$ cat config.mk
export PLATFORM = asap7
export DESIGN_NAME = sub12u_approx_pipe
export DESIGN_NICKNAME = d
export VERILOG_FILES = /design/src/rtl/sub12u_pkg.sv /design/src/rtl/sub12u_approx_core.sv /design/src/rtl/sub12u_approx_pipe.sv
export SDC_FILE = /design/constraint.sdc
export NUM_CORES = 1
export LEC_CHECK = 0
export BUFFER_PORTS_ARGS = -buffer_cell BUFx4_ASAP7_75t_R
export CORE_ASPECT_RATIO = 1.25
export CORE_MARGIN = 1
export CORE_UTILIZATION = 60
export CORNER = TC
export DETAILED_ROUTE_END_ITERATION = 12
export GPL_TIMING_DRIVEN = 0
export PLACE_DENSITY = 0.95
export SYNTH_ARGS = -nofsm -noshare
export SYNTH_HDL_FRONTEND = slang
export SYNTH_HIERARCHICAL = 1
export SYNTH_MINIMUM_KEEP_SIZE = 0
export SYNTH_SLANG_ARGS = --single-unit
$ cat constraint.sdc
# times in ps, capacitances in fF
create_clock -name clk -period 494 [get_ports clk]
set_input_delay 74.1 -clock clk [delete_from_list [all_inputs] [get_ports clk]]
set_output_delay 74.1 -clock clk [all_outputs]
set_load 2 [all_outputs]
$ cat src/rtl/sub12u_pkg.sv
// Shared widths, operand/result types and reference arithmetic for the approximate 12-bit subtractor.
// Error statistics are compiled in only when SUB12U_ERRSTAT_EN is defined.
package sub12u_pkg;

  localparam int W     = 12;
  localparam int K     = 8;
  localparam int CNT_W = 16;

  typedef logic [W-1:0] opnd_t;
  typedef logic [W:0]   res_t;   // {borrow, d}
  typedef logic [W-K:0] hi_t;    // {borrow, d[W-1:K]}

  function automatic res_t exact_sub(opnd_t a, opnd_t b);
    return {1'b0, a} - {1'b0, b};
  endfunction

  function automatic res_t abs_diff(res_t x, res_t y);
    return (x >= y) ? (x - y) : (y - x);
  endfunction

endpackage

$ cat src/rtl/sub12u_approx_core.sv
// Combinational approximate subtractor: low K bits pass the minuend through, upper bits are
// subtracted exactly using a borrow guessed from bit K-1 alone.
module sub12u_approx_core
  import sub12u_pkg::*;
(
  input  logic [W-1:0] a_i,
  input  logic [W-1:0] b_i,
  output logic [W:0]   res_o
);

  logic bor_est;
  hi_t  a_hi;
  hi_t  b_hi;
  hi_t  hi_diff;

  // Borrow out of the low field is certain only when b's top low bit is set and a's is clear.
  assign bor_est = b_i[K-1] & ~a_i[K-1];
  assign a_hi    = {1'b0, a_i[W-1:K]};
  assign b_hi    = {1'b0, b_i[W-1:K]};
  assign hi_diff = a_hi - b_hi - hi_t'(bor_est);
  assign res_o   = {hi_diff, a_i[K-1:0]};

endmodule

$ cat src/rtl/sub12u_approx_pipe.sv
// Two-stage valid/ready pipeline around sub12u_approx_core (S1 = operands, S2 = result).
// Define SUB12U_ERRSTAT_EN to add err_max/err_cnt ports fed by a parallel exact subtractor.
module sub12u_approx_pipe
  import sub12u_pkg::*;
(
  input  logic             clk,
  input  logic             rst_n,
  input  logic             in_valid,
  output logic             in_ready,
  input  logic [W-1:0]     a,
  input  logic [W-1:0]     b,
  output logic             out_valid,
  input  logic             out_ready,
  output logic [W-1:0]     d,
  output logic             borrow
`ifdef SUB12U_ERRSTAT_EN
  ,
  output logic [W:0]       err_max,
  output logic [CNT_W-1:0] err_cnt
`endif
);

  logic  s1_valid_q, s1_valid_d;
  opnd_t s1_a_q, s1_a_d;
  opnd_t s1_b_q, s1_b_d;
  logic  s2_valid_q, s2_valid_d;
  res_t  s2_res_q, s2_res_d;
  res_t  core_res;
  logic  s1_adv;
  logic  out_fire;

  // Handshake: a side transfers on valid & ready. S2 may load whenever it is empty or being
  // drained (s1_adv); S1 may load when empty or moving into S2. out_valid is purely registered.
  assign s1_adv    = ~s2_valid_q | out_ready;
  assign in_ready  = ~s1_valid_q | s1_adv;
  assign out_valid = s2_valid_q;
  assign out_fire  = s2_valid_q & out_ready;
  assign d         = s2_res_q[W-1:0];
  assign borrow    = s2_res_q[W];

  sub12u_approx_core u_core (
    .a_i   (s1_a_q),
    .b_i   (s1_b_q),
    .res_o (core_res)
  );

  always_comb begin
    s1_valid_d = s1_valid_q;
    s1_a_d     = s1_a_q;
    s1_b_d     = s1_b_q;
    if (in_ready) begin
      s1_valid_d = in_valid;
      if (in_valid) begin
        s1_a_d = a;
        s1_b_d = b;
      end
    end
  end

  always_comb begin
    s2_valid_d = s2_valid_q;
    s2_res_d   = s2_res_q;
    if (s1_adv) begin
      s2_valid_d = s1_valid_q;
      if (s1_valid_q) begin
        s2_res_d = core_res;
      end
    end
  end

  always_ff @(posedge clk or negedge rst_n) begin
    if (!rst_n) begin
      s1_valid_q <= 1'b0;
      s1_a_q     <= '0;
      s1_b_q     <= '0;
      s2_valid_q <= 1'b0;
      s2_res_q   <= '0;
    end else begin
      s1_valid_q <= s1_valid_d;
      s1_a_q     <= s1_a_d;
      s1_b_q     <= s1_b_d;
      s2_valid_q <= s2_valid_d;
      s2_res_q   <= s2_res_d;
    end
  end

`ifdef SUB12U_ERRSTAT_EN
  res_t             s1_exact_q, s1_exact_d;
  res_t             s2_exact_q, s2_exact_d;
  res_t             err_max_q, err_max_d;
  logic [CNT_W-1:0] err_cnt_q, err_cnt_d;
  res_t             err_now;

  assign err_now = abs_diff(s2_res_q, s2_exact_q);
  assign err_max = err_max_q;
  assign err_cnt = err_cnt_q;

  // The exact result travels alongside the approximate one so both leave S2 together.
  always_comb begin
    s1_exact_d = s1_exact_q;
    s2_exact_d = s2_exact_q;
    if (in_ready && in_valid) begin
      s1_exact_d = exact_sub(a, b);
    end
    if (s1_adv && s1_valid_q) begin
      s2_exact_d = s1_exact_q;
    end
  end

  always_comb begin
    err_max_d = err_max_q;
    err_cnt_d = err_cnt_q;
    if (out_fire) begin
      if (err_now > err_max_q) begin
        err_max_d = err_now;
      end
      if ((err_now != '0) && (err_cnt_q != {CNT_W{1'b1}})) begin
        err_cnt_d = err_cnt_q + CNT_W'(1);
      end
    end
  end

  always_ff @(posedge clk or negedge rst_n) begin
    if (!rst_n) begin
      s1_exact_q <= '0;
      s2_exact_q <= '0;
      err_max_q  <= '0;
      err_cnt_q  <= '0;
    end else begin
      s1_exact_q <= s1_exact_d;
      s2_exact_q <= s2_exact_d;
      err_max_q  <= err_max_d;
      err_cnt_q  <= err_cnt_d;
    end
  end
`else
  logic unused_fire;
  assign unused_fire = out_fire;
`endif

endmodule

==> flow_summary_export.csv, run 1 <==
group,metric,value,unit
placed_design,io_buffer_count,35,
cts,cts_resized,0,
cts,cts_inserted_buffers,5,
cts,cts_max_level,2,
die,die_x,7.62,um
timing,finalSetupViolCount,0,
critical_path,cp_data_arrival_time,363,ps
power,ir_drop,4.20,mV
timing,fin_skew,5.25,ps
cells_and_area,diodes,0,
cells_and_area,drive_above_1_share,40.8,%
cells_and_area,multi_input_area,7.73,um2
power,p_sw,69.0,uW
placed_design,dp_hpwl,297,um
global_routing,grt_max_degree,33,
cells_and_area,regArea,12.1,um2
cts,path_clk_slew,30,ps
die,die_h,9.02,um
cts,cts_sinks,32,
synthesis,postSynthAreaPerCell,0.144,um2
critical_path,cp_common_cell,"INVx1",
critical_path,slowest_stage,"DFFASRHQNx1",
power,combPwrFrac,37.2,%
die,io_pins,43,
power,swShare,28.8,%
route,drtIter0Drc,3,
synthesis,synthesis.area,23.7,um2
die,initial_core_util,63.0,%
global_routing,grt_use_total,6.93,%
route,wl_per_cell,1.20,um
critical_path,cp-start-kind,"flop",
critical_path,worst-path-buf-inv,4,
critical_path,critical_path_class,"flop to flop",
timing,max_freq,3160,MHz
critical_path,worstPathRequired,541,ps
cts,cts-root-buf,"BUFx2",
synthesis,ys_warn_count,33,
route,route.detailed.drc,0,
power,power_density,7720,nW/um2
timing,setup_ws,178,ps
power,leakagePower,0.0209,uW
die,rows,25,
critical_path,r2r-start,"s1_a_q[7]",
cts,ctsHoldBuffers,0,
cells_and_area,nets,267,
power,p_clk_share,24.5,%
critical_path,worstRegToRegCells,11,
route,wirelength,345,um
critical_path,worstPathCellList,"INVx1 -> INVx1 -> AND2x2 -> FAx1 -> INVx1 -> FAx1 -> INVx1 -> MAJx2 -> MAJx2 -> OR3x1 -> OA21x2",
timing,period_needed,316,ps
power,power.total,239,uW
critical_path,crit_path_end_kind,"flop",
timing,setup_tns,0,ps
timing,rsz0062_at_grt,"no",
cts,cts_buffer_depth,2,
worst_hold_path,hp-class,"primary input to asynchronous set/reset pin",
critical_path,cp_slowest_stage_delay,69,ps
power,p_seq_share,38.3,%
critical_path,path_depth,11,
status,status,"complete, no violations",
cells_and_area,area_growth,31.0,%
cts,clock_latency,51,ps
cells_and_area,nFillCells,162,
cts,postCtsSetupRepairBufs,0,
global_routing,first_global_vias,1449,
global_routing,grt_pass1_wl,598,um
flow_run,cap_violations,0,
die,fp.coreArea,37.5,um2
die,dieArea,68.7,um2
cts,cts_tree,"done",
power,p_int,170,uW
timing,final.period_utilization,64.0,%
timing,maxSlewViolCount,0,
route,ant_nets,0,
placed_design,pre_cts_ws,181,ps
route,firstDrtPassIters,2,
critical_path,cp_max_fo,2,
timing,final_hold_viol_count,0,
global_routing,overflow,0,
critical_path,crit_family,"adder cells",
placed_design,gp_congestion,0.485,
route,via_count,1412,
synthesis,syn_inst,164,
timing,worstMarginPinSlew,71.8,ps
critical_path,cp-startpoint,"s1_a_q[7]",
timing,max_slew_margin,77.6,%
route,via_per_inst,4.90,
layout by cell type (no fill, tap or decap), types with 2 or more instances in the layout:
cell,instances
AO21x1,3
AO21x2,15
BUFx10,2
BUFx12f,3
BUFx2,15
BUFx4,35
BUFx6f,3
DFFASRHQNx1,32
FAx1,2
INVx1,38
MAJx2,2
NOR2x1,19
OA21x2,13
OR3x1,14
TIEHIx1,32
XNOR2x2,2
state kept, by name (all words and copies together) (netlist names):
| register | flops |
|---|---|
| out_valid | 1 |
| s1_a_q | 12 |
| s1_b_q | 5 |
| s1_valid_q | 1 |
| s2_res_q | 13 |
worst paths after layout:
check                      slack (ps)           end
hold reg to reg                    71   s2_res_q[4]
setup reg to reg                  178  s2_res_q[12]
max in group asynchronous         438   s2_res_q[4]
hold / removal                     29     s1_a_q[8]
min in group clk                   46    s1_valid_q
setup / recovery                  178  s2_res_q[12]
layer usage:
layer / global-route usage, % / share of wire [%] / wire (um)
M7: 0 / 0 / 0
M6: 0 / 0 / 0
M5: 3.53 / 6.4 / 22
M4: 3.60 / 10 / 36
M3: 14.3 / 52 / 179
M2: 12.7 / 31 / 106
per-stage QoR:
stage / cells / hold WS [ps] / util (%) / instance area, um2
CTS: 288 / 29.4 / 82.6 / 31.0
floorplan: 195 / 52.9 / - / 25.0
global placement: 280 / 72.2 / 80.0 / 30.0
finish: 288 / 28.7 / 82.6 / 31.0
global route: 288 / 25.9 / 82.6 / 31.0
detailed placement: 280 / 72.4 / 80.0 / 30.0
power by group through the flow:
stage / Clock (uW) / Combinational [uW] / Sequential, uW
final: 58.7 / 89.1 / 91.7
after global routing: 61.8 / 93.5 / 92.3
after CTS: 59.2 / 90.0 / 91.8
after detailed placement: 0 / 89.7 / 93.9
after global placement: 0 / 88.5 / 93.5
after floorplan: 0 / 64.0 / 93.1
cell type report:
| class | instances | area share (%) |
|---|---|---|
| buffer | 17 | 6.59 |
| clock buffer | 8 | 3.06 |
| inverter | 39 | 5.55 |
| multi-input combinational | 75 | 24.9 |
| sequential | 32 | 39.1 |
| tap | 50 | 4.70 |
| tie | 32 | 4.52 |
| timing repair buffer | 35 | 11.5 |
Power figures use the tool's default switching activity.
==> run 2, diff against run 1 <==
--- a/config.mk
+++ b/config.mk
@@ -8,11 +8,11 @@
 export BUFFER_PORTS_ARGS = -buffer_cell BUFx4_ASAP7_75t_R
 export CORE_ASPECT_RATIO = 1.25
 export CORE_MARGIN = 1
-export CORE_UTILIZATION = 60
+export CORE_UTILIZATION = 56
 export CORNER = TC
 export DETAILED_ROUTE_END_ITERATION = 12
 export GPL_TIMING_DRIVEN = 0
-export PLACE_DENSITY = 0.95
+export PLACE_DENSITY = 0.9
 export SYNTH_ARGS = -nofsm -noshare
 export SYNTH_HDL_FRONTEND = slang
 export SYNTH_HIERARCHICAL = 1
==> constraint.sdc (replaced) <==
# times in ps, capacitances in fF
create_clock -name clk -period 310 [get_ports clk]
set_input_delay 46.5 -clock clk [delete_from_list [all_inputs] [get_ports clk]]
set_output_delay 46.5 -clock clk [all_outputs]
set_load 2 [all_outputs]
==> flow_summary_export.csv, run 2 (same netlist as run 1, synthesis figures left out) <==
group,metric,value,unit
cts,ctsHoldBuffers,0,
die,fp.coreArea,40.6,um2
timing,fin_skew,4.54,ps
global_routing,grt_use_total,6.84,%
timing,final_hold_viol_count,3,
die,die_h,9.27,um
power,p_seq_share,40.6,%
worst_hold_path,hp-class,"primary input to asynchronous set/reset pin",
critical_path,cp_data_arrival_time,356,ps
die,dieArea,72.4,um2
route,firstDrtPassIters,3,
critical_path,critical_path_class,"flop to flop",
cells_and_area,mostFrequentLayoutCell,"INVx1",
cts,cts_tree,"done",
critical_path,crit_family,"adder cells",
global_routing,grt_pass1_wl,620,um
power,p_clk_share,19.7,%
route,dr_wl_m3,173,um
global_routing,overflow,0,
critical_path,slowest_stage,"DFFASRHQNx1",
cells_and_area,area_growth,30.5,%
power,p_int,251,uW
critical_path,crit_path_end_kind,"flop",
cells_and_area,regArea,12.1,um2
timing,maxSlewViolCount,0,
power,power_density,11700,nW/um2
cts,path_clk_slew,29,ps
cts,clock_latency,50,ps
timing,final.period_utilization,100,%
power,p_sw,108,uW
status,violations,"negative hold slack, negative setup slack",
critical_path,cp_slowest_stage_delay,65,ps
cells_and_area,largest_reg_flops,13,
cells_and_area,multi_input_area,7.73,um2
cells_and_area,diodes,0,
timing,whs,-0.482,ps
power,swShare,30.1,%
critical_path,cp_common_cell,"INVx1",
cells_and_area,drive_above_1_share,41.0,%
route,drtIter0Drc,11,
timing,worstMarginPinSlew,81.9,ps
critical_path,cp-startpoint,"s1_a_q[7]",
placed_design,gp_congestion,0.480,
power,ir_drop,7.55,mV
cells_and_area,nets,268,
global_routing,first_global_vias,1517,
die,initial_core_util,58.3,%
status,status,"finished, violations left",
die,die_x,7.81,um
flow_run,cap_violations,0,
cts,cts_inserted_buffers,5,
timing,setup_tns,-0.0346,ps
cts,cts_resized,0,
die,rows,26,
power,combPwrFrac,39.7,%
cts,cts_max_level,2,
global_routing,grt_max_degree,33,
critical_path,worst-path-buf-inv,4,
cts,cts_buffer_depth,2,
placed_design,dp_hpwl,291,um
cells_and_area,reg_top3,"s2_res_q (13), s1_a_q (12), s1_b_q (5)",
route,via_per_inst,4.95,
timing,rsz0062_at_grt,"yes",
die,io_pins,43,
timing,max_freq,3230,MHz
route,wl_m4,38,um
critical_path,worstPathRequired,356,ps
critical_path,worstPathCellList,"INVx1 -> INVx1 -> AND2x2 -> FAx1 -> INVx1 -> FAx1 -> INVx1 -> MAJx2 -> MAJx2 -> OR3x1 -> OA21x2",
critical_path,cp_max_fo,2,
cts,cts_sinks,32,
placed_design,io_buffer_count,35,
route,ant_nets,0,
critical_path,r2r-start,"s1_a_q[7]",
cells_and_area,fin_util,76.1,%
route,wl_per_cell,1.18,um
timing,period_needed,310,ps
timing,setup_ws,-0.0346,ps
cells_and_area,top_register,"s2_res_q",
route,route.detailed.drc,0,
route,via_count,1441,
cells_and_area,nFillCells,197,
cells_and_area,final_cell_mix,"38 x INVx1, 35 x BUFx4, 32 x DFFASRHQNx1, 32 x TIEHIx1, 19 x NOR2x1",
timing,max_slew_margin,74.4,%
cts,cts-root-buf,"BUFx2",
timing,finalSetupViolCount,1,
route,wirelength,344,um
power,leakagePower,0.0206,uW
critical_path,cp-start-kind,"flop",
route,wl_m2,107,um
[run 2: worst paths after layout]
path,endpoint,slack [ps],cells past startpoint
max in group asynchronous,s2_res_q[5],277,1
worst max register to register,s2_res_q[12],-0.03,11
worst min-delay path,s1_a_q[8],-0.5,1
min in group clk,s1_b_q[11],20,2
worst max-delay path,s2_res_q[12],-0.03,11
worst min register to register,s2_res_q[0],70,2
[run 2: power by group through the flow]
| stage | combinational [uW] | sequential [uW] | clock, uW |
|---|---|---|---|
| 2_1_floorplan | 102 | 148 | 0 |
| 3_3_place_gp | 141 | 149 | 0 |
| 3_5_place_dp | 143 | 150 | 0 |
| 4_1_cts | 144 | 146 | 71.2 |
| 5_1_grt | 151 | 147 | 75.1 |
| 6_report | 143 | 146 | 71.0 |
[run 2: per-stage QoR]
step	setup slack [ps]	std cells	hold slack [ps]	total power, uW	cell area, um2
finish	-0.0346	291	-0.482	360	30.9
global route	-14.4	291	2.55	373	30.9
CTS	-1.81	291	4.55	362	30.9
detailed placement	-3.21	282	63.4	293	30.1
global placement	3.55	282	63.1	290	30.1
floorplan	11.0	195	25.3	250	25.0
[run 2: per-layer routing]
layer,GRT usage [%],share of wire (%),vias to the layer above
M1,-,-,594
M2,13.6,31,748
M3,13.1,50,75
M4,3.36,11,24
M5,3.86,7.3,0
M6,0,0,0
M7,0,0,-
[run 2: layout make-up]
cell class,instances,area share [%]
timing repair buffer,36,11.9
multi-input combinational,75,25.0
clock buffer,8,2.22
inverter,39,5.57
sequential,32,39.3
tie,32,4.53
buffer,17,6.61
tap,52,4.91
[run 2: what timing repair did]
action / CTS / global route
setup endpoints to repair: 1 / 3
setup buffers: 1 / 0
pin swaps: 1 / 3
